$ cat src/rtl/wormhole_switch_allocator_pkg.sv
// Shared constants and types for the rr_router switch allocator.
// Port indices follow the router's mesh direction numbering.
package wormhole_switch_allocator_pkg;

  localparam int NUM_PORTS_DEF = 5;
  localparam int BITS_DIR      = 3;

  localparam logic [BITS_DIR-1:0] PORT_LOCAL = 3'd0;
  localparam logic [BITS_DIR-1:0] PORT_NORTH = 3'd1;
  localparam logic [BITS_DIR-1:0] PORT_SOUTH = 3'd2;
  localparam logic [BITS_DIR-1:0] PORT_EAST  = 3'd3;
  localparam logic [BITS_DIR-1:0] PORT_WEST  = 3'd4;

  typedef enum logic {
    OUT_IDLE   = 1'b0,
    OUT_LOCKED = 1'b1
  } lock_state_e;

endpackage

$ cat src/rtl/wormhole_switch_allocator_output_lock_arbiter.sv
// One output port: IDLE/LOCKED wormhole lock plus round-robin pointer.
// Grants are combinational from the registered lock state.
module output_lock_arbiter
  import wormhole_switch_allocator_pkg::*;
#(
  parameter int NUM_PORTS = NUM_PORTS_DEF,
  parameter int DIR_BITS  = BITS_DIR,
  parameter int OUT_IDX   = 0
) (
  input  logic                          clk,
  input  logic                          reset,
  input  logic [NUM_PORTS-1:0]          req_valid_i,
  input  logic [NUM_PORTS*DIR_BITS-1:0] req_dir_i,
  input  logic [NUM_PORTS-1:0]          req_tail_i,
  input  logic [NUM_PORTS-1:0]          owned_i,
  input  logic                          busy_i,
  output logic [NUM_PORTS-1:0]          grant_o,
  output logic                          valid_o,
  output logic                          locked_o,
  output logic [DIR_BITS-1:0]           owner_o
);

  lock_state_e          state_q, state_d;
  logic [DIR_BITS-1:0]  owner_q, owner_d;
  logic [DIR_BITS-1:0]  ptr_q, ptr_d;
  logic [NUM_PORTS-1:0] cand;
  logic                 found_hi, found_lo;
  logic [DIR_BITS-1:0]  win_hi, win_lo, win;
  logic                 fire;

  always_comb begin
    cand = '0;
    for (int i = 0; i < NUM_PORTS; i++) begin
      cand[i] = req_valid_i[i] && !owned_i[i] &&
        (req_dir_i[i*DIR_BITS +: DIR_BITS] == DIR_BITS'(OUT_IDX));
    end
  end

  // Lowest candidate above ptr wins; otherwise wrap to lowest overall.
  always_comb begin
    found_hi = 1'b0;
    found_lo = 1'b0;
    win_hi   = '0;
    win_lo   = '0;
    for (int i = NUM_PORTS - 1; i >= 0; i--) begin
      if (cand[i]) begin
        found_lo = 1'b1;
        win_lo   = DIR_BITS'(i);
        if (DIR_BITS'(i) > ptr_q) begin
          found_hi = 1'b1;
          win_hi   = DIR_BITS'(i);
        end
      end
    end
    win = found_hi ? win_hi : win_lo;
  end

  always_comb begin
    state_d = state_q;
    owner_d = owner_q;
    ptr_d   = ptr_q;
    fire    = 1'b0;
    grant_o = '0;
    unique case (state_q)
      OUT_IDLE: begin
        if (found_lo) begin
          state_d = OUT_LOCKED;
          owner_d = win;
          ptr_d   = win;
        end
      end
      OUT_LOCKED: begin
        fire = req_valid_i[owner_q] && !busy_i;
        grant_o[owner_q] = fire;
        if (fire && req_tail_i[owner_q]) state_d = OUT_IDLE;
      end
    endcase
  end

  always_ff @(posedge clk) begin
    if (reset) begin
      state_q <= OUT_IDLE;
      owner_q <= '0;
      ptr_q   <= DIR_BITS'(NUM_PORTS - 1);
    end else begin
      state_q <= state_d;
      owner_q <= owner_d;
      ptr_q   <= ptr_d;
    end
  end

  assign valid_o  = fire;
  assign locked_o = (state_q == OUT_LOCKED);
  assign owner_o  = locked_o ? owner_q : '0;

endmodule

$ cat src/rtl/wormhole_switch_allocator.sv
// Wormhole switch allocator: one lock arbiter per output, an input
// may own at most one output at a time.
module wormhole_switch_allocator
  import wormhole_switch_allocator_pkg::*;
#(
  parameter int NUM_PORTS = NUM_PORTS_DEF,
  parameter int DIR_BITS  = BITS_DIR
) (
  input  logic                          clk,
  input  logic                          reset,
  input  logic [NUM_PORTS-1:0]          req_valid,
  input  logic [NUM_PORTS*DIR_BITS-1:0] req_dir,
  input  logic [NUM_PORTS-1:0]          req_tail,
  input  logic [NUM_PORTS-1:0]          out_busy,
  output logic [NUM_PORTS-1:0]          grant,
  output logic [NUM_PORTS-1:0]          out_valid,
  output logic [NUM_PORTS*DIR_BITS-1:0] out_sel,
  output logic                          err_bad_dir
);

  logic [NUM_PORTS-1:0] locked;
  logic [NUM_PORTS-1:0] owned;
  logic [NUM_PORTS-1:0] gnt_m [NUM_PORTS];
  logic [DIR_BITS-1:0]  owner [NUM_PORTS];
  logic                 bad_dir;
  logic                 err_q, err_d;

  // Built from registered lock state only, so no combinational loop.
  always_comb begin
    owned = '0;
    for (int o = 0; o < NUM_PORTS; o++) begin
      for (int i = 0; i < NUM_PORTS; i++) begin
        if (locked[o] && owner[o] == DIR_BITS'(i)) owned[i] = 1'b1;
      end
    end
  end

  for (genvar o = 0; o < NUM_PORTS; o++) begin : g_out
    output_lock_arbiter #(
      .NUM_PORTS (NUM_PORTS),
      .DIR_BITS  (DIR_BITS),
      .OUT_IDX   (o)
    ) u_arb (
      .clk         (clk),
      .reset       (reset),
      .req_valid_i (req_valid),
      .req_dir_i   (req_dir),
      .req_tail_i  (req_tail),
      .owned_i     (owned),
      .busy_i      (out_busy[o]),
      .grant_o     (gnt_m[o]),
      .valid_o     (out_valid[o]),
      .locked_o    (locked[o]),
      .owner_o     (owner[o])
    );
    assign out_sel[o*DIR_BITS +: DIR_BITS] = owner[o];
  end

  always_comb begin
    grant = '0;
    for (int o = 0; o < NUM_PORTS; o++) grant = grant | gnt_m[o];
  end

  always_comb begin
    bad_dir = 1'b0;
    for (int i = 0; i < NUM_PORTS; i++) begin
      if (req_valid[i] &&
          req_dir[i*DIR_BITS +: DIR_BITS] >= DIR_BITS'(NUM_PORTS))
        bad_dir = 1'b1;
    end
    err_d = err_q | bad_dir;
  end

  always_ff @(posedge clk) begin
    if (reset) err_q <= 1'b0;
    else       err_q <= err_d;
  end

  assign err_bad_dir = err_q;

endmodule

$ cat config.mk
export PLATFORM = ihp-sg13g2
export DESIGN_NAME = wormhole_switch_allocator
export DESIGN_NICKNAME = d
export VERILOG_FILES = /design/src/rtl/wormhole_switch_allocator_pkg.sv /design/src/rtl/wormhole_switch_allocator_output_lock_arbiter.sv /design/src/rtl/wormhole_switch_allocator.sv
export SDC_FILE = /design/constraint.sdc
export NUM_CORES = 1
export LEC_CHECK = 0
export BUFFER_PORTS_ARGS = -buffer_cell sg13g2_buf_2
export CORE_UTILIZATION = 60
export DETAILED_ROUTE_END_ITERATION = 8
export GPL_TIMING_DRIVEN = 0
export PLACE_DENSITY = 0.88
export SLEW_MARGIN = 20
export SYNTH_ARGS = -nofsm -noshare
export SYNTH_HDL_FRONTEND = slang
export SYNTH_SLANG_ARGS = --single-unit
export TNS_END_PERCENT = 50
$ cat constraint.sdc
create_clock -name clk -period 1.85 [get_ports clk]
set_clock_uncertainty 0.2 [all_clocks]
set_input_delay 0.185 -clock clk [delete_from_list [all_inputs] [get_ports clk]]
set_output_delay 0.185 -clock clk [all_outputs]
set_load 0.01 [all_outputs]
==> impl_results.md, run 1 <==
* WHS Path Cells at 3
* Final instance area at 7680 sq um
* Logic gate share of total power at 39.7%
* Startpoint types: flip-flop
* Final setup fails at 22
* Part of the power in registers at 46.2%
* Hold path startpoint: out_busy[4]
* Drt drc at 0
* Reg-to-reg endpoint: g_out[2].u_arb.owner_q[2]
* R2r setup slk at -0.19 ns
* Min-Delay Path Class: input pin to flip-flop
* Clk pwr share at 14.1%
* Cell Area, Placed at 6532 sq um
* Root Buffer Master: buf_4
* Largest net degree at the start of global routing at 9
* HPWL after DPL at 12,610 um
* Initial antenna violation count at 0
* Avg Cell Area, Syn at 12.19 sq um
* DR vias/cell at 7.448
* Die H at 132.9 um
* Arr. time, crit path at 1.67 ns
* Critical path fanouts, max at 8
* Clk sinks at 26
* Status: finished, violations left
* Leak at 165.6 nW
* Num CTS Buffers at 5
* Peak VDD IR at 3.371 mV
* RSZ-0062 raised after global routing: yes
* Setup Crit Path Kind: flip-flop to output port
* Cell Chain, Critical Path: buf_8 -> buf_8 -> mux4_1 -> a22oi_1 -> nor3_2 -> nand2_1 -> inv_1 -> a21oi_1 -> nand4_1 -> buf_2
* Clock latency on the worst-skew pair at 0.22 ns
* Pins Over Slew Limit at 0
* Warnings from Yosys at 1
* CTS tree: done
* CP peak stage delay at 0.24 ns
* CTS Buffer Depth at 2
* CP dominant cell by count: buf_8
* Cell variety after synth at 34
* Area Overhead vs Synth at 33.45%
* Peak Freq at 485.9 MHz
* Core Region at 9208 sq um
* Vias in the first global route at 3,846
* Internal power at 1.245 mW
* Min Tclk post-route at 2.058 ns
* Synth Instances at 472
* Worst-Margin Slew at 0.2654 ns
* Post-Synthesis Cell Area at 5755 sq um
* Total Power at 1.810 mW
* Synthesized flop and latch total at 26
* Port Buffers at 52
* Delay-heaviest family, CP: buffers and inverters
* Sequential element share of the synthesized area at 22.14%
* # rows at 25
* Reg clk slew, reported paths at 0.07 ns
* Crit share post-route at 111.2%
* Max Cap Viol at 0
* Worst Hold Path EP: g_out[4].u_arb.locked_o
* Tap cells at 0
* GRT Total Usage at 12.91%
* H-tree depth at 2
* R2R Path Start: g_out[3].u_arb.ptr_q[0]
* Main synth FF type: dfrbpq_1
* Util after Layout at 83.41%
* Sw Pwr at 564.9 uW
* Initial core utilization at 62.50%
* DR pass1 iterations at 5
* Die Wd at 132.9 um
* First-pass GRT wire length at 25,550 um
* R2R cell count at 10
* Rel. slew slack at 89.41%
* Nets at 675
* Grt ovf at 0
* Detailed-route via count at 4,789
* Routed Antenna Nets at 0
* DR WL/cell at 31.67 um
* Pins over their fanout limit at 0
* Critical-path top delay cell: mux4_1
* Setup TNS at -1.769 ns
* Crit path buffers/inverters at 4
* Ports at 58
* Violated checks: setup timing
* Pwr/cell area at 235.7 nW/um^2
* Gpl congestion at 0.5097
* Share of post-route cells with drive strength above 1 at 24.11%
* Drt first-iter violations at 768
* Inserted Diodes at 0
* Full die area at 17,670 sq um
* Sw Share at 31.20%
* DRT Wirelength at 20,360 um
* Final WS setup at -0.2079 ns
* CP Capture Type: output port
* Critical Path RT at 1.46 ns
* Hold Fails Final Rpt at 0
-- worst min-delay path, cell delays in order --
cell and delay, ns:
buf_2 0.06, nor3_1 0.06, a221oi_1 0.11
-- power groups by stage --
stage / clock, mW / sequential [mW] / combinational [mW]
floorplan: 0 / 0.832 / 0.370
global placement: 0 / 0.837 / 0.488
detailed placement: 0 / 0.839 / 0.515
CTS: 0.257 / 0.829 / 0.574
global route: 0.283 / 0.838 / 0.751
finish: 0.255 / 0.836 / 0.719
-- area by class of cell --
class / count / area (sq um)
plain buffers: 35 / 431.8
fillers: 331 / 1528
flip-flops and latches: 26 / 1292
clock buffers: 5 / 72.58
repair buffers: 151 / 1591
tie cells: 26 / 188.7
inverters: 33 / 179.6
clock inverters: 2 / 10.89
multi-input cells: 365 / 3914
-- registers in the layout, summed over array words and instances, names as in the netlist --
| register | count |
|---|---|
| g_out.u_arb.ptr_q | 15 |
| err_bad_dir | 1 |
| g_out.u_arb.locked_o | 5 |
| g_out.u_arb.owner_q | 5 |
-- Yosys cell counts (2+ instances only) --
cell	n	share of area, %
a21o_1	7	1.5
a21oi_1	36	5.7
a221oi_1	13	3.3
a22oi_1	27	5.1
and2_1	18	2.8
and3_1	4	0.88
and4_1	9	2.3
buf_1	25	3.2
buf_2	10	1.6
buf_4	6	1.5
buf_8	5	2.0
dfrbpq_1	26	22
inv_1	33	3.1
mux2_1	3	0.95
mux4_1	8	5.3
nand2_1	29	3.7
nand2b_1	11	1.7
nand3_1	31	4.9
nand3b_1	11	2.4
nand4_1	14	2.6
nor2_1	44	5.5
nor2b_1	21	3.3
nor2b_2	5	1.1
nor3_1	20	3.2
nor3_2	2	0.57
nor4_1	4	0.76
o21ai_1	29	4.6
or2_1	13	2.0
or3_1	3	0.66
-- layout by cell type, fill, tap and decap left out, drive strengths merged --
cell type	netlist	final
a22oi	27	27
nor3	22	22
a21oi	36	36
mux2	3	3
nor2	45	45
nand3	31	31
or4	1	1
a21o	7	7
nand2	29	29
or2	14	14
inv	33	35
nand4	14	14
a221oi	13	13
nor4	4	4
o21ai	29	29
buf	47	190
nand3b	11	11
tiehi	1	26
and4	9	9
nand2b	11	11
mux4	8	8
dlygate4sd3	0	1
nor2b	26	26
and3	4	4
dfrbpq	26	26
or3	3	3
and2	18	18
-- cell families (layout without fill, tap and decap cells) --
logic type      after synthesis  in the layout  synth area share (%)
simple gates                242            242                 39.13
mux                          11             11                 6.243
buf+inv                      80            226                 12.20
compound gates              112            112                 20.16
other cells                   1             26                0.1261
flops                        26             26                 22.14
-- how the worst max path moves through the flow --
stage / from / to / slack, ns / cells after the start
floorplan: g_out[2].u_arb.locked_o / g_out[0].u_arb.ptr_q[0] / 0.21 / 9
global placement: g_out[4].u_arb.ptr_q[1] / g_out[1].u_arb.ptr_q[0] / -0.006 / 9
detailed placement: g_out[0].u_arb.owner_q[2] / g_out[1].u_arb.ptr_q[0] / -0.34 / 12
CTS: g_out[0].u_arb.ptr_q[1] / grant[0] / -0.008 / 11
global route: g_out[0].u_arb.ptr_q[1] / grant[3] / -0.29 / 11
finish: g_out[3].u_arb.ptr_q[1] / grant[3] / -0.21 / 10
-- metrics by stage --
stage	setup WS (ns)	hold slack, ns	instances
final	-0.2079	0.08681	643
after global routing	-0.2913	0.08761	643
after CTS	-0.008500	0.07373	602
after detailed placement	-0.3399	0.1349	566
after global placement	-0.005857	0.1274	549
after floorplan	0.2104	0.1329	497
-- what timing repair did --
action | in CTS | in global routing
gates resized for setup | 58 | 43
hold buffers | 1 | 0
pin swaps | 34 | 52
hold endpoints to repair | 1 | 0
setup buffers | 34 | 47
setup endpoints to repair | 33 | 31
-- per-layer routing --
layer / GRT usage (%) / vias up / wire length (um)
Metal5: 0 / - / 372
Metal1: - / 2016 / -
Metal2: 33.18 / 2098 / 8197
Metal3: 18.35 / 603 / 7761
Metal4: 2.296 / 72 / 4030
No activity file was read; power rests on OpenSTA's default activity.
==> inputs of run 2 (changes only) <==
--- a/config.mk
+++ b/config.mk
@@ -5,11 +5,12 @@
 export SDC_FILE = /design/constraint.sdc
 export NUM_CORES = 1
 export LEC_CHECK = 0
+export ABC_AREA = 0
 export BUFFER_PORTS_ARGS = -buffer_cell sg13g2_buf_2
 export CORE_UTILIZATION = 60
 export DETAILED_ROUTE_END_ITERATION = 8
 export GPL_TIMING_DRIVEN = 0
-export PLACE_DENSITY = 0.88
+export PLACE_DENSITY_LB_ADDON = 0.1
 export SLEW_MARGIN = 20
 export SYNTH_ARGS = -nofsm -noshare
 export SYNTH_HDL_FRONTEND = slang
==> run 2 against run 1 <==
Net effect: the flow still finishes with violations (setup timing); final cell count is 2.5% higher; via count up 0.73%; critical path depth rose by 3; non-clock buffer count rose by 16; setup slack gained 0.055 ns; fmax rose by 2.8%; final area up 2.0%; first-iteration DRC count shrank 7.4%; register-to-register slack better by 0.04 ns; core utilization up 1.6 points; clock-buffer cell count unchanged.
==> impl_results.md, run 2 (synthesis results as in run 1) <==
* R2r setup slk at -0.15 ns (+0.04 ns)
* Worst-Margin Slew at 0.2757 ns (+0.01028 ns)
* CTS Buffer Depth at 2 (unchanged)
* RSZ-0062 raised after global routing: yes
* Final WS setup at -0.1525 ns (+0.05537 ns)
* First-pass GRT wire length at 25,150 um (-1.6%)
* Reg-to-reg endpoint: g_out[2].u_arb.ptr_q[1]
* Clk sinks at 26 (unchanged)
* Drt drc at 0 (unchanged)
* Final Non-Filler Cells at 659 (+2.5%)
* Metal2 wire length at 7977 um (-2.7%)
* Post-CTS Hold Fix Bufs at 0 (-1)
* Hold_ws at 0.01815 ns (-0.06866 ns)
* Startpoint types: flip-flop
* DRT Wirelength at 19,930 um (-2.1%)
* Ports at 58 (unchanged)
* H-tree depth at 2 (unchanged)
* GRT Total Usage at 12.53% (-0.39 points)
* DR pass1 iterations at 8 (+3)
* Min Tclk post-route at 2.002 ns (-0.05537 ns)
* Metal3 wire length at 7782 um (+0.27%)
* Reg clk slew, reported paths at 0.06 ns (about the same)
* Num CTS Buffers at 5 (unchanged)
* Area Overhead vs Synth at 36.07%
* Crit share post-route at 108.2% (-3.0 points)
* Peak Freq at 499.4 MHz (+2.8%)
* Pre-CTS setup slack at -0.3867 ns (-0.04678 ns)
* Pins Over Slew Limit at 0 (unchanged)
* WL Metal4 at 3978 um (-1.3%)
* WHS Path Cells at 4 (+1)
* Vias in the first global route at 3,835 (-0.29%)
* Initial antenna violation count at 0 (unchanged)
* Tap cells at 0 (unchanged)
* Max Cap Viol at 0 (unchanged)
* Routed Antenna Nets at 0 (unchanged)
* Drt first-iter violations at 711 (-7.4%)
* Cell Chain, Critical Path: buf_8 -> buf_16 -> nor2_2 -> buf_1 -> a22oi_1 -> buf_1 -> buf_2 -> and4_1 -> a22oi_1 -> nand4_1 -> nand2b_1 -> nand2_1 -> a21oi_2
* DP Cell Count at 566 (unchanged)
* Port Buffers at 52 (unchanged)
* Peak VDD IR at 3.820 mV (+13%)
* Initial core utilization at 62.50% (unchanged)
* Arr. time, crit path at 1.88 ns (+0.21 ns)
* Min-Delay Path Class: input pin to flip-flop
* R2R cell count at 13 (+3)
* Die Wd at 132.9 um (unchanged)
* Worst Hold Path EP: g_out[2].u_arb.locked_o
* Leak at 160.6 nW (-3.0%)
* Util after Layout at 85.04% (+1.6 points)
* Delay-heaviest family, CP: simple AND/OR/NAND/NOR gates
* Critical Path RT at 1.73 ns (+0.27 ns)
* Share of post-route cells with drive strength above 1 at 25.34% (+1.2 points)
* Total Power at 1.811 mW (about the same)
* Biggest register: g_out.u_arb.ptr_q
* Area taken by multi-input logic gates at 3941 sq um (+0.70%)
* Gpl congestion at 0.5860 (+15%)
* Hold Fails Final Rpt at 0 (unchanged)
* DR WL/cell at 30.24 um (-4.5%)
* Root Buffer Master: buf_4
* CP peak stage delay at 0.23 ns (about the same)
* Critical path fanouts, max at 5 (-3)
* Full die area at 17,670 sq um (unchanged)
* Critical-path top delay cell: nand4_1
* Detailed-route via count at 4,824 (+0.73%)
* Core Region at 9208 sq um (unchanged)
* Grt ovf at 0 (unchanged)
* Hold path startpoint: reset
* # rows at 25 (unchanged)
* DR vias/cell at 7.320 (-1.7%)
* Crit path buffers/inverters at 5 (+1)
* Status: finished, violations left
* Final setup fails at 21 (-4.5%)
* Pwr/cell area at 231.3 nW/um^2 (-1.9%)
* Inserted Diodes at 0 (unchanged)
* Nets at 691 (+2.4%)
* Max FFs per register at 15 (unchanged)
* Commonest non-fill, non-tap cell in the layout: buf_1
* Die H at 132.9 um (unchanged)
* Most frequent cells in the layout: buf_1 (99), buf_2 (74), nor2_1 (38)
* Register Area at 1294 sq um (+0.14%)
* Violated checks: setup timing
* HPWL after DPL at 12,470 um (-1.1%)
* Fill cell count at 321 (-3.0%)
* Largest net degree at the start of global routing at 9 (unchanged)
* Setup Crit Path Kind: flip-flop to flip-flop
* Rel. slew slack at 89.00% (-0.41 points)
* CP Capture Type: flip-flop
* Pins over their fanout limit at 0 (unchanged)
* CTS tree: done
* R2R Path Start: g_out[0].u_arb.ptr_q[0]
* Clock latency on the worst-skew pair at 0.20 ns (-0.02 ns)
run 2: changes by cell type in the layout (fill, tap and decap cells not counted), moves of 2 or more:
| cell | before | now |
|---|---|---|
| nor3_2 | 7 | 9 |
| buf_1 | 87 | 99 |
| a21oi_1 | 31 | 26 |
| a21oi_2 | 5 | 10 |
| buf_2 | 70 | 74 |
| nor3_1 | 15 | 13 |
run 2: cell type report:
cell class | instances | area share, %
multi-input cells | 365 | 50.32
repair buffers | 164 | 21.18
flip-flops and latches | 26 | 16.52
plain buffers | 38 | 6.209
tie cells | 26 | 2.410
inverters | 33 | 2.294
clock buffers | 5 | 0.9268
clock inverters | 2 | 0.1390
run 2: where the power goes:
part	switching, mW	internal, mW
Combinational	0.385	0.340
Sequential	0.0278	0.810
Clock	0.145	0.104
run 2: worst max path at each step:
stage	from	to	slack (ns)	cells after the start
floorplan	g_out[2].u_arb.locked_o	g_out[0].u_arb.ptr_q[0]	0.21	9
global placement	g_out[4].u_arb.ptr_q[1]	g_out[1].u_arb.ptr_q[0]	-0.08	9
detailed placement	g_out[0].u_arb.owner_q[2]	g_out[1].u_arb.ptr_q[0]	-0.39	12
CTS	g_out[4].u_arb.ptr_q[1]	grant[4]	-0.008	8
global route	g_out[0].u_arb.ptr_q[0]	g_out[2].u_arb.ptr_q[1]	-0.19	13
finish	g_out[0].u_arb.ptr_q[0]	g_out[2].u_arb.ptr_q[1]	-0.15	13
run 2: timing repair:
action                                  in CTS  in global routing
setup buffers                               32                 63
pin swaps                                   24                 64
endpoints found under the setup margin      33                 28
resized for setup                           50                 59
run 2: metrics by stage:
step           cell area [sq um]    TNS, ns
2_1_floorplan               5937          0
3_3_place_gp                6408    -0.1316
3_5_place_dp                6532     -6.298
4_1_cts                     7051  -0.007826
5_1_grt                     7831     -3.180
6_report                    7831     -1.428
run 2: worst register-to-register path: stages, from the launching register on:
cell      delay [ns]
dfrbpq_2        0.22
buf_8           0.09
buf_16          0.07
nor2_2          0.11
buf_1           0.11
a22oi_1         0.08
buf_1           0.09
buf_2           0.08
and4_1          0.09
a22oi_1         0.17
nand4_1         0.23
nand2b_1        0.15
nand2_1         0.11
a21oi_2         0.08
run 2: per-layer routing:
layer / global-route usage, % / up-vias / part of all wire [%]
Metal5: 0 / - / 0.95
Metal1: - / 2049 / -
Metal3: 18.67 / 614 / 39
Metal4: 0.7475 / 44 / 20
Metal2: 32.51 / 2117 / 40
==> inputs of run 3 (changes only) <==
--- a/config.mk
+++ b/config.mk
@@ -15,4 +15,3 @@
 export SYNTH_ARGS = -nofsm -noshare
 export SYNTH_HDL_FRONTEND = slang
 export SYNTH_SLANG_ARGS = --single-unit
-export TNS_END_PERCENT = 50
==> run 3 against run 2 <==
Net effect: the flow still finishes with violations (setup timing); highest routed layer unchanged; largest cell class unchanged; sequential power about the same; largest power group unchanged; combinational power increased by 4.3%; critical path depth decreased by 2; wire length increased by 7.3%; total power increased by 1.8%; fmax decreased by 1.3%; sequential share of layout area decreased by 0.15 points.
==> impl_results.md, run 3 (synthesis results as in run 1) <==
* Fill cell count at 313 (-2.5%)
* CP dominant cell by count: nor2_2
* Grt ovf at 0 (unchanged)
* Reg clk slew, reported paths at 0.06 ns (about the same)
* Final instance area at 7891 sq um (+0.76%)
* Total Power at 1.844 mW (+1.8%)
* Final setup fails at 24 (+14%)
* Critical path fanouts, max at 5 (unchanged)
* DR pass1 iterations at 5 (-3)
* Clock latency on the worst-skew pair at 0.21 ns (about the same)
* Setup Crit Path Kind: flip-flop to output port
* DRT Wirelength at 21,380 um (+7.3%)
* CP Capture Type: output port
* Cell Area, Placed at 6532 sq um (unchanged)
* Inserted Diodes at 0 (unchanged)
* Final WS setup at -0.1782 ns (-0.02574 ns)
* Initial antenna violation count at 0 (unchanged)
* Worst-Margin Slew at 0.3240 ns (+0.04823 ns)
* Arr. time, crit path at 1.64 ns (-0.24 ns)
* Initial core utilization at 62.50% (unchanged)
* Vias in the first global route at 3,857 (+0.57%)
* CTS Buffer Depth at 2 (unchanged)
* First-pass GRT wire length at 25,420 um (+1.1%)
* WHS Path Cells at 4 (unchanged)
* R2r setup slk at -0.17 ns (-0.02 ns)
* Min-Delay Path Class: input pin to flip-flop
* H-tree depth at 2 (unchanged)
* Pins Over Slew Limit at 0 (unchanged)
* Clk sinks at 26 (unchanged)
* Gpl congestion at 0.5860 (unchanged)
* Drt drc at 0 (unchanged)
* R2R Path Start: g_out[0].u_arb.ptr_q[0]
* Routed Antenna Nets at 0 (unchanged)
* Register Area at 1292 sq um (-0.14%)
* Detailed-route via count at 4,869 (+0.93%)
* Pins over their fanout limit at 0 (unchanged)
* Peak VDD IR at 4.030 mV (+5.5%)
* DR WL/cell at 32.48 um (+7.4%)
* Full die area at 17,670 sq um (unchanged)
* Rel. slew slack at 87.08% (-1.9 points)
* Die H at 132.9 um (unchanged)
* Share of post-route cells with drive strength above 1 at 27.05% (+1.7 points)
* Critical-path top delay cell: dfrbpq_2
* Root Buffer Master: buf_4
* Tap cells at 0 (unchanged)
* # rows at 25 (unchanged)
* Port Buffers at 52 (unchanged)
* Pwr/cell area at 233.7 nW/um^2 (+1.0%)
* Status: finished, violations left
* Core Region at 9208 sq um (unchanged)
* Drt first-iter violations at 777 (+9.3%)
* R2R cell count at 13 (unchanged)
* Largest net degree at the start of global routing at 9 (unchanged)
* Peak Freq at 493.0 MHz (-1.3%)
* Min Tclk post-route at 2.028 ns (+0.02574 ns)
* Cell Chain, Critical Path: buf_8 -> buf_16 -> nor2_2 -> a22oi_1 -> o21ai_1 -> nand2b_1 -> buf_1 -> nor2_2 -> nand3_1 -> nand4_1 -> buf_2
* Leak at 159.4 nW (-0.80%)
* Violated checks: setup timing
* HPWL after DPL at 12,470 um (unchanged)
* DR vias/cell at 7.400 (+1.1%)
* CTS tree: done
* Die Wd at 132.9 um (unchanged)
* Max FFs per register at 15 (unchanged)
* Biggest register: g_out.u_arb.ptr_q
* Startpoint types: flip-flop
* Num CTS Buffers at 5 (unchanged)
* GRT Total Usage at 12.66% (+0.13 points)
* Commonest non-fill, non-tap cell in the layout: buf_1
* Max Cap Viol at 0 (unchanged)
* RSZ-0062 raised after global routing: yes
* Hold_ws at 0.01689 ns (-0.001263 ns)
* Worst Hold Path EP: g_out[2].u_arb.locked_o
* Critical Path RT at 1.46 ns (-0.27 ns)
* Hold Fails Final Rpt at 0 (unchanged)
* Nets at 690 (-0.14%)
* Crit share post-route at 109.6% (+1.4 points)
* Ports at 58 (unchanged)
* Most frequent cells in the layout: buf_1 (96), buf_2 (76), nor2_1 (38)
* Pre-CTS setup slack at -0.3867 ns (unchanged)
* Reg-to-reg endpoint: g_out[2].u_arb.ptr_q[1]
* Area Overhead vs Synth at 37.11%
* Post-CTS Hold Fix Bufs at 0 (unchanged)
* CP peak stage delay at 0.21 ns (-0.02 ns)
* Hold path startpoint: reset
* Area taken by multi-input logic gates at 3986 sq um (+1.2%)
-- run 3: cell types whose count changed in the layout (fill, tap and decap cells not counted), sizes merged --
cell  previous run  this run
buf            207       206
-- run 3: where the power goes --
group          internal, mW  switching, mW  total [mW]
logic                 0.350          0.406       0.756
clock network         0.104          0.147       0.251
registers             0.809         0.0277       0.837
-- run 3: critical path: cells and delay by family, from the launching register on --
kind / cells / cell delay, ns
AND/OR/NAND/NOR: 5 / 0.62
buffers and inverters: 4 / 0.36
AO/OA/AOI/OAI: 2 / 0.26
flip-flops: 1 / 0.21
-- run 3: cell type report --
| type | count | share of cell area [%] |
|---|---|---|
| tie | 26 | 2.391 |
| clock buffer | 5 | 0.9198 |
| buffer | 37 | 6.070 |
| multi-input combinational | 365 | 50.52 |
| inverter | 33 | 2.299 |
| sequential | 26 | 16.37 |
| clock inverter | 2 | 0.1380 |
| timing repair buffer | 164 | 21.29 |
-- run 3: how the worst max path moves through the flow --
stage,slack (ns),endpoint,cells after the start,start
final,-0.18,grant[4],11,g_out[0].u_arb.ptr_q[0]
after global routing,-0.29,g_out[0].u_arb.ptr_q[0],10,g_out[2].u_arb.owner_q[2]
after CTS,0.001,g_out[1].u_arb.owner_q[2],11,g_out[1].u_arb.ptr_q[0]
after detailed placement,-0.39,g_out[1].u_arb.ptr_q[0],12,g_out[0].u_arb.owner_q[2]
after global placement,-0.08,g_out[1].u_arb.ptr_q[0],9,g_out[4].u_arb.ptr_q[1]
after floorplan,0.21,g_out[0].u_arb.ptr_q[0],9,g_out[2].u_arb.locked_o
-- run 3: metal layers --
layer	vias up	GRT usage [%]	wire [um]
Metal5	-	0	155
Metal3	656	18.71	8025
Metal4	44	1.014	4786
Metal2	2122	32.78	8407
Metal1	2047	-	-
-- run 3: stage by stage --
| stage | instances | setup TNS [ns] | util [%] |
|---|---|---|---|
| after detailed placement | 566 | -6.298 | 70.94 |
| final | 658 | -2.361 | 85.69 |
| after CTS | 604 | 0 | 76.87 |
| after floorplan | 497 | 0 | - |
| after global routing | 658 | -4.339 | 85.69 |
| after global placement | 549 | -0.1316 | 69.60 |
-- run 3: timing repair --
item | 4_1_cts | 5_1_grt
pin swaps | 26 | 71
endpoints found under the setup margin | 33 | 29
gates resized for setup | 51 | 71
setup buffers | 35 | 60
